File: src/rtl/alu_issue_queue_if.sv
// Request, arithmetic-unit and result channels of the ALU issue queue.
// No logic inside; pure signal bundle.
// Requests and results both use valid/ready handshakes.
interface alu_issue_queue_if #(
    parameter int WIDTH = 8,
    parameter int SEL_W = 4
);
    logic             in_valid;
    logic             in_ready;
    logic [WIDTH-1:0] in_a;
    logic [WIDTH-1:0] in_b;
    logic [SEL_W-1:0] in_sel;
    logic             in_cin;

    logic [WIDTH-1:0] alu_a;
    logic [WIDTH-1:0] alu_b;
    logic [SEL_W-1:0] alu_sel;
    logic             alu_cin;
    logic [WIDTH-1:0] alu_result;

    logic             res_valid;
    logic             res_ready;
    logic [WIDTH-1:0] res_data;
    logic [SEL_W-1:0] res_sel;

    // Issue queue side
    modport slave (
        input  in_valid, in_a, in_b, in_sel, in_cin, alu_result, res_ready,
        output in_ready, alu_a, alu_b, alu_sel, alu_cin, res_valid, res_data, res_sel
    );

    // Producer / consumer / arithmetic-unit side
    modport master (
        output in_valid, in_a, in_b, in_sel, in_cin, alu_result, res_ready,
        input  in_ready, alu_a, alu_b, alu_sel, alu_cin, res_valid, res_data, res_sel
    );
endinterface

File: src/rtl/alu_issue_queue.sv
// Buffers ALU requests in a FIFO and issues them one at a time to the arithmetic unit.
// Latency: push to result valid is LATENCY+2 edges when idle and empty.
// Backpressure: in_ready drops when the FIFO is full; a held result blocks further issue.
module alu_issue_queue #(
    parameter int WIDTH   = 8,
    parameter int SEL_W   = 4,
    parameter int DEPTH   = 4,
    parameter int LATENCY = 1
) (
    input  logic                   clk,
    input  logic                   rst_n,
    alu_issue_queue_if.slave       io,
    output logic [$clog2(DEPTH):0] count,
    output logic                   busy
);
    localparam int PW = $clog2(DEPTH);
    localparam int CW = PW + 1;

    typedef enum logic [1:0] {IDLE = 2'd0, WAIT = 2'd1, RESULT = 2'd2} state_t;

    typedef struct packed {
        logic [WIDTH-1:0] a;
        logic [WIDTH-1:0] b;
        logic [SEL_W-1:0] sel;
        logic             cin;
    } req_t;

    state_t           state_q, state_d;
    req_t             mem_q [DEPTH];
    req_t             mem_d [DEPTH];
    logic [PW-1:0]    wr_ptr_q, wr_ptr_d;
    logic [PW-1:0]    rd_ptr_q, rd_ptr_d;
    logic [CW-1:0]    cnt_q, cnt_d;
    logic [3:0]       wcnt_q, wcnt_d;
    req_t             alu_q, alu_d;
    logic             res_valid_q, res_valid_d;
    logic [WIDTH-1:0] res_data_q, res_data_d;
    logic [SEL_W-1:0] res_sel_q, res_sel_d;

    logic push;
    logic pop;
    logic has_entry;

    // No pop-through: readiness depends only on occupancy, so a full FIFO refuses
    // a push even on an edge that also pops.
    assign has_entry   = (cnt_q != '0);
    assign io.in_ready = rst_n && (cnt_q < CW'(DEPTH));
    assign push        = io.in_valid && io.in_ready;

    assign io.alu_a     = alu_q.a;
    assign io.alu_b     = alu_q.b;
    assign io.alu_sel   = alu_q.sel;
    assign io.alu_cin   = alu_q.cin;
    assign io.res_valid = res_valid_q;
    assign io.res_data  = res_data_q;
    assign io.res_sel   = res_sel_q;
    assign count        = cnt_q;

    // State register plus all datapath flops
    always_ff @(posedge clk or negedge rst_n) begin
        if (!rst_n) begin
            state_q     <= IDLE;
            for (int i = 0; i < DEPTH; i++) mem_q[i] <= '0;
            wr_ptr_q    <= '0;
            rd_ptr_q    <= '0;
            cnt_q       <= '0;
            wcnt_q      <= '0;
            alu_q       <= '0;
            res_valid_q <= 1'b0;
            res_data_q  <= '0;
            res_sel_q   <= '0;
        end else begin
            state_q     <= state_d;
            mem_q       <= mem_d;
            wr_ptr_q    <= wr_ptr_d;
            rd_ptr_q    <= rd_ptr_d;
            cnt_q       <= cnt_d;
            wcnt_q      <= wcnt_d;
            alu_q       <= alu_d;
            res_valid_q <= res_valid_d;
            res_data_q  <= res_data_d;
            res_sel_q   <= res_sel_d;
        end
    end

    // Next state; pop marks an issue edge (idle with work, or result accepted with work queued)
    always_comb begin
        state_d = state_q;
        pop     = 1'b0;
        case (state_q)
            IDLE: begin
                if (has_entry) begin
                    pop     = 1'b1;
                    state_d = WAIT;
                end
            end
            WAIT: begin
                if (wcnt_q == '0) state_d = RESULT;
            end
            RESULT: begin
                if (io.res_ready) begin
                    if (has_entry) begin
                        pop     = 1'b1;
                        state_d = WAIT;
                    end else begin
                        state_d = IDLE;
                    end
                end
            end
            default: state_d = IDLE;
        endcase
    end

    // Outputs: issue registers, latency counter, result capture and busy flag
    always_comb begin
        alu_d       = alu_q;
        wcnt_d      = wcnt_q;
        res_valid_d = res_valid_q;
        res_data_d  = res_data_q;
        res_sel_d   = res_sel_q;
        busy        = (state_q != IDLE) || has_entry;
        if (pop) begin
            alu_d  = mem_q[rd_ptr_q];
            wcnt_d = 4'(LATENCY);
        end else if (state_q == WAIT && wcnt_q != '0) begin
            wcnt_d = wcnt_q - 4'd1;
        end
        if (state_q == WAIT && wcnt_q == '0) begin
            res_valid_d = 1'b1;
            res_data_d  = io.alu_result;
            res_sel_d   = alu_q.sel;
        end else if (state_q == RESULT && io.res_ready) begin
            res_valid_d = 1'b0;
        end
    end

    // FIFO storage, pointers and occupancy
    always_comb begin
        mem_d    = mem_q;
        wr_ptr_d = wr_ptr_q;
        rd_ptr_d = rd_ptr_q;
        cnt_d    = cnt_q;
        if (push) begin
            mem_d[wr_ptr_q] = '{a: io.in_a, b: io.in_b, sel: io.in_sel, cin: io.in_cin};
            wr_ptr_d        = wr_ptr_q + PW'(1);
        end
        if (pop) rd_ptr_d = rd_ptr_q + PW'(1);
        case ({push, pop})
            2'b10:   cnt_d = cnt_q + CW'(1);
            2'b01:   cnt_d = cnt_q - CW'(1);
            default: cnt_d = cnt_q;
        endcase
    end
endmodule

File: src/flat_wrapper.sv
// flat-port wrapper written by rule: the top's interface ports become plain ports
module alu_issue_queue_flat 
#(
    parameter int WIDTH   = 8,
    parameter int SEL_W   = 4,
    parameter int DEPTH   = 4,
    parameter int LATENCY = 1
)
  (clk, rst_n, count, busy, io_in_valid, io_in_a, io_in_b, io_in_sel, io_in_cin, io_alu_result, io_res_ready, io_in_ready, io_alu_a, io_alu_b, io_alu_sel, io_alu_cin, io_res_valid, io_res_data, io_res_sel);
  alu_issue_queue_if #(.WIDTH(WIDTH), .SEL_W(SEL_W)) io_i ();
  input  logic clk;
  input  logic rst_n;
  output logic [$clog2(DEPTH):0] count;
  output logic busy;
  input wire logic [$bits(io_i.in_valid)-1:0] io_in_valid;
  input wire logic [$bits(io_i.in_a)-1:0] io_in_a;
  input wire logic [$bits(io_i.in_b)-1:0] io_in_b;
  input wire logic [$bits(io_i.in_sel)-1:0] io_in_sel;
  input wire logic [$bits(io_i.in_cin)-1:0] io_in_cin;
  input wire logic [$bits(io_i.alu_result)-1:0] io_alu_result;
  input wire logic [$bits(io_i.res_ready)-1:0] io_res_ready;
  output wire logic [$bits(io_i.in_ready)-1:0] io_in_ready;
  output wire logic [$bits(io_i.alu_a)-1:0] io_alu_a;
  output wire logic [$bits(io_i.alu_b)-1:0] io_alu_b;
  output wire logic [$bits(io_i.alu_sel)-1:0] io_alu_sel;
  output wire logic [$bits(io_i.alu_cin)-1:0] io_alu_cin;
  output wire logic [$bits(io_i.res_valid)-1:0] io_res_valid;
  output wire logic [$bits(io_i.res_data)-1:0] io_res_data;
  output wire logic [$bits(io_i.res_sel)-1:0] io_res_sel;
  assign io_i.in_valid = io_in_valid;
  assign io_i.in_a = io_in_a;
  assign io_i.in_b = io_in_b;
  assign io_i.in_sel = io_in_sel;
  assign io_i.in_cin = io_in_cin;
  assign io_i.alu_result = io_alu_result;
  assign io_i.res_ready = io_res_ready;
  assign io_in_ready = io_i.in_ready;
  assign io_alu_a = io_i.alu_a;
  assign io_alu_b = io_i.alu_b;
  assign io_alu_sel = io_i.alu_sel;
  assign io_alu_cin = io_i.alu_cin;
  assign io_res_valid = io_i.res_valid;
  assign io_res_data = io_i.res_data;
  assign io_res_sel = io_i.res_sel;
  alu_issue_queue #(.WIDTH(WIDTH), .SEL_W(SEL_W), .DEPTH(DEPTH), .LATENCY(LATENCY)) u_core (.clk(clk), .rst_n(rst_n), .io(io_i), .count(count), .busy(busy));
endmodule
File: config.mk
export PLATFORM = asap7
export DESIGN_NAME = alu_issue_queue_flat
export DESIGN_NICKNAME = d
export VERILOG_FILES = /design/src/rtl/alu_issue_queue_if.sv /design/src/rtl/alu_issue_queue.sv /design/src/flat_wrapper.sv
export SDC_FILE = /design/constraint.sdc
export NUM_CORES = 1
export LEC_CHECK = 0
export CAP_MARGIN = 10
export CORE_MARGIN = 1
export CORE_UTILIZATION = 38
export CORNER = BC
export DETAILED_ROUTE_END_ITERATION = 10
export DONT_BUFFER_PORTS = 1
export PLACE_DENSITY = 0.66
export SYNTH_ARGS = -nofsm -noshare
export SYNTH_HDL_FRONTEND = slang
export SYNTH_SLANG_ARGS = --single-unit
File: constraint.sdc
# times in ps, capacitances in fF
create_clock -name clk -period 440 [get_ports clk]
set_input_delay 88 -clock clk [delete_from_list [all_inputs] [get_ports clk]]
set_output_delay 88 -clock clk [all_outputs]
set_load 1 [all_outputs]
Word level (Yosys, flattened, before mapping). Cells that the tools add are included.

Bits in registers: 131. Output and inout bits: 39.

Reductions and logical operators: 16. Bitwise operators: 2. Order comparisons: 4. Muxes and demuxes: 19. Add/subtract/negate cells: 5. Equal/unequal tests: 7.

Operator list (number): 84-bit bitwise mux (1); 21-bit 2-to-1 mux (3); 21-bit binary-select mux with 2-bit select (1); 21-bit demux with 2-bit select (1); 4-bit 2-to-1 mux (2); 2-bit nonzero test (4); 3-bit >= comparator, second input constant (2); 1-bit logical AND (6); 2-bit 2-to-1 mux (3); 2-bit inverter with 3-bit output (2); 2-bit case mux with 3 select lines (1); 3-bit case mux with 2 select lines (1); 1-bit 2-to-1 mux (5); 2-bit by 1-bit adder with 2-bit output, second input constant (2); 2-bit by 1-bit == test with 1-bit output, second input constant (2); 2-bit == test, second input constant (2); 4-bit zero test (1); 2-bit by 1-bit inequality test with 1-bit output, second input constant (2); 4-bit nonzero test (1); 4-bit by 1-bit subtractor with 4-bit output, second input constant (1); 3-bit by 1-bit adder with 3-bit output, second input constant (1); 3-bit by 1-bit less-than comparator with 1-bit output, second input constant (1); 3-bit less-than comparator, second input constant (1); 3-bit AND reduction (1); other kinds (6) (6).

Logic depth before layout (Yosys ltp).
Depth after elaboration: 6. Mapped depth: 7. Gate-level depth less buffers: 4.

Worst setup path after synthesis. Ideal clock, no wire load.

Kind: input to register. Start: input io_in_valid. End: register u_core.mem_q[0] (netlist name). Data required time: 425.4 ps. Cell stages on the path: 6. Setup slack: 245.3 ps. Data arrival time: 180.1 ps. Cells stage by stage: NAND3x2 OR3x1 BUFx6f BUFx12f NAND2x1 OA21x2.

Cells in the longest elaborated chain, start to end: 1.

Ends and longest elaborated chain: start, declared (line flat_wrapper.sv:15) `input wire logic [$bits(io_i.in_valid)-1:0] io_in_valid;`; 1-bit logical AND (line alu_issue_queue.sv:48) `assign push = io.in_valid && io.in_ready;`; end signal, assigned (line alu_issue_queue.sv:74) `mem_q <= mem_d;`; end, declared (line alu_issue_queue.sv:29) `req_t mem_q [DEPTH];`.

Every way passes these cells. A chain may end at the register's enable or synchronous reset.

Worst setup path in the final report.
Start: register u_core.cnt_q[2], in the netlist u_core.count[2]. End: output busy.

Cells in the longest elaborated chain, start to end: 2.

Ends and longest elaborated chain: start, declared (line alu_issue_queue.sv:33) `logic [CW-1:0] cnt_q, cnt_d;`; start signal, assigned (line alu_issue_queue.sv:77) `cnt_q <= cnt_d;`; 3-bit nonzero test (line alu_issue_queue.sv:46) `assign has_entry = (cnt_q != '0);`; 1-bit logical OR (line alu_issue_queue.sv:121) `busy = (state_q != IDLE) || has_entry;`; end, declared (line flat_wrapper.sv:14) `output logic busy;`.

Every way passes these cells.

==> results.md <==
* GPL Wtd Cong at 0.511
* Mapped Area at around 93 µm²
* Yosys top cell area share at roughly 53%
* Most instantiated cells after synthesis: DFFASRHQNx1, INVx1, NAND2x1, AO21x1, NOR2x1
* Pleak at ~0.047 µW
* Synth top area cells: DFFASRHQNx1, NAND2x1, OA21x2
* Die area at between 300 and 400 µm²
* Worst Path Class, Setup: reg2out
* Fin. Hold Viols at 0
* Root buffer cell: BUFx4
* Worst-Skew Late Latency at approximately 63 ps
* Fraction of registers with async set/reset at 100%
* H-tree depth at 4
* GRT overflow at 0
* Initial core utilization at 38.7%
* Critical Path Start Type: register
* FF+latch count, synth at roughly 130
* PwrDens at 23,200 nW/µm²
* CP max FO at 10
* Fraction of layout cells with a size suffix above 1 at between 20% and 30%
* Fin crit share at between 60 and 70%
* Nets at 768
* Largest net degree at the start of global routing at 137
* Die Wd at approximately 18 µm
* Compound-Gate Fraction of Synth Area at 18.4%
* Detail-routed via count per cell at around 6.5
* Synth Warn # at 1
* Combinational family with the most area after synthesis: simple AND/OR/NAND/NOR gates
* P&R area growth vs syn at 12.0%
* Distinct cells, synth at 27
* Main synth FF type: DFFASRHQNx1
* Total setup buffers inserted after CTS at 0
* Xor/xnor share of the synthesized area at under 10%
* Worst-path clk slew at approximately 11 ps
* DRT Pass-1 Iters at 3
* Clock sink count at around 130
* Worst EP arrival at approximately 190 ps
* Setup violators final at 0
* Post-route setup TNS at 0 ps
* Vias in the first global route at roughly 5,000
* Avg WL per Cell at about 2.0 µm
* Min-delay worst type: in2async
* CTS Buffer Depth at 2
* Post-cts sizing count at 0
* Final Max Slew Viols at 0
* Cell Rows at 57
* Antenna Cells at 0
* Worst-Margin Slew at between 200 and 250 ps
* Cells after synthesis at 621
* Run status: finished, final reports clean
* CP Data Required Time at 352 ps
* Worst Skew at just under 5 ps
* Hold_buf cts at 0
* Crit. End Element: output port
* Die Ht at approximately 18 µm
* Maximum clock frequency at ~3700 MHz
* I/O Pins at approximately 70
* Cts bufs inserted at 17
* Tmin final at approximately 270 ps
* DRT antenna net count at 0
* Min Hold Slack at ~18 ps
* Simple-Gate Fraction of Synth Area at a little under a fifth
* Iter 0 DRT Violations at between 100 and 150
* CTS tree: built
* First-pass GRT wire length at approximately 2700 µm
* Area leader, netlist: DFFASRHQNx1
* Post-DP HPWL at 998 µm
* Maximum VDD drop at 6540 µV
* Count leader, synth: DFFASRHQNx1
* DRC violations left at 0
* I/O Buffers at 0
* Max-cap viol count at 0
* Total track usage at just under 7%
* Via count at roughly 5,600
* WL final at between 1500 and 2000 µm
* Rel. slew slack at 29.4%
* Mapped Avg Cell Area at around 0.15 µm²
* CORE AREA at between 200 and 250 µm²
* Post-synthesis adder-cell area fraction at 0%
* Sequential fraction of the synthesis area at 53.5%
* RSZ-0062 raised after global routing: no
-- power by group --
group | leakage [µW] | switching [µW] | internal (µW) | total, µW
registers | 0.0156 | 198 | 783 | 981
logic | 0.0266 | 426 | 540 | 966
clock network | 0.00458 | 206 | 267 | 472
total | 0.0468 | 829 | 1590 | 2420
-- through the flow --
| stage | instance area [µm²] | utilization (%) | power, µW | setup slack (ps) | cells |
|---|---|---|---|---|---|
| global route | 104 | 43.3 | 2510 | 156 | 862 |
| detailed placement | 98.6 | 41.1 | 1960 | 166 | 830 |
| CTS | 104 | 43.3 | 2430 | 164 | 862 |
| finish | 104 | 43.3 | 2420 | 166 | 862 |
| floorplan | 98.6 | - | 1900 | 245 | 751 |
| global placement | 98.6 | 41.1 | 1950 | 169 | 830 |
-- worst max-delay path, stage by stage (launching register included) --
cell	delay [ps]
DFFASRHQNx1	76
AND5x1	39
INVx1	8
-- sequential cells by signal (all words and copies together), names as in the netlist --
| register | flops |
|---|---|
| u_core.wcnt_q | 4 |
| u_core.io.res_sel | 4 |
| u_core.io.alu_b | 8 |
| u_core.io.alu_sel | 4 |
| u_core.count | 3 |
| u_core.io.res_data | 8 |
| u_core.state_q | 2 |
| u_core.wr_ptr_q | 2 |
| u_core.rd_ptr_q | 2 |
| u_core.mem_q | 84 |
| u_core.io.alu_cin | 1 |
| u_core.io.res_valid | 1 |
| u_core.io.alu_a | 8 |
-- routing by layer --
| layer | global-route usage [%] | vias to the layer above | wire length, µm |
|---|---|---|---|
| M1 | - | 2109 | - |
| M2 | 16.4 | 3200 | 700 |
| M3 | 12.0 | 259 | 741 |
| M4 | 3.35 | 49 | 177 |
| M5 | 2.08 | 0 | 62 |
| M6 | 0 | 0 | 0 |
| M7 | 0 | - | 0 |
-- cell usage in the layout (no fill, tap or decap), types with 2 or more instances in the layout --
master and n:
INVx5 4, OA21x2 57, DFFASRHQNx1 131, XNOR2x2 7, AND5x2 3, INVx4 4, INVx1 87, CKINVDCx5p33 2
INVx3 2, NAND2x1 79, AO21x1 64, OA211x2 41, AOI211x1 2, BUFx12 2, TIEHIx1 131, OR5x1 2
AND4x1 2, OAI21x1 3, BUFx10 16, AND3x1 3, OR3x1 27, AND2x2 4, NOR2x1 64, BUFx3 3
-- worst paths after layout --
kind                       slack (ps)               endpoint  cells past startpoint           startpoint
max                               166                   busy                      2      u_core.count[2]
min                                18  u_core.io.res_data[6]                      0                rst_n
max reg2reg                       171   u_core.io.alu_sel[1]                      4   u_core.rd_ptr_q[0]
min reg2reg                        39    u_core.io.res_valid                      1  u_core.io.res_valid
max in group asynchronous         362     u_core.io.alu_a[3]                      0                rst_n
min in group clk                   24       u_core.mem_q[72]                      1           io_in_b[4]
-- cell type report --
| type | instances | area, µm² |
|---|---|---|
| Timing Repair Buffer | 4 | 0.408 |
| Fill cell | 1193 | 136 |
| Inverter | 87 | 3.81 |
| Sequential cell | 131 | 49.7 |
| Tie cell | 131 | 5.73 |
| Clock inverter | 12 | 1.55 |
| Clock buffer | 20 | 3.91 |
| Multi-Input combinational cell | 363 | 35.7 |
| Tap cell | 114 | 3.32 |
-- logic make-up (layout without fill, tap and decap cells) --
kind of cell,Yosys count,after routing
xor+xnor,7,7
flops,131,131
simple gates,188,188
buf+inv,126,123
compound gates,168,168
other cells,1,131
Power figures use the tool's default switching activity.
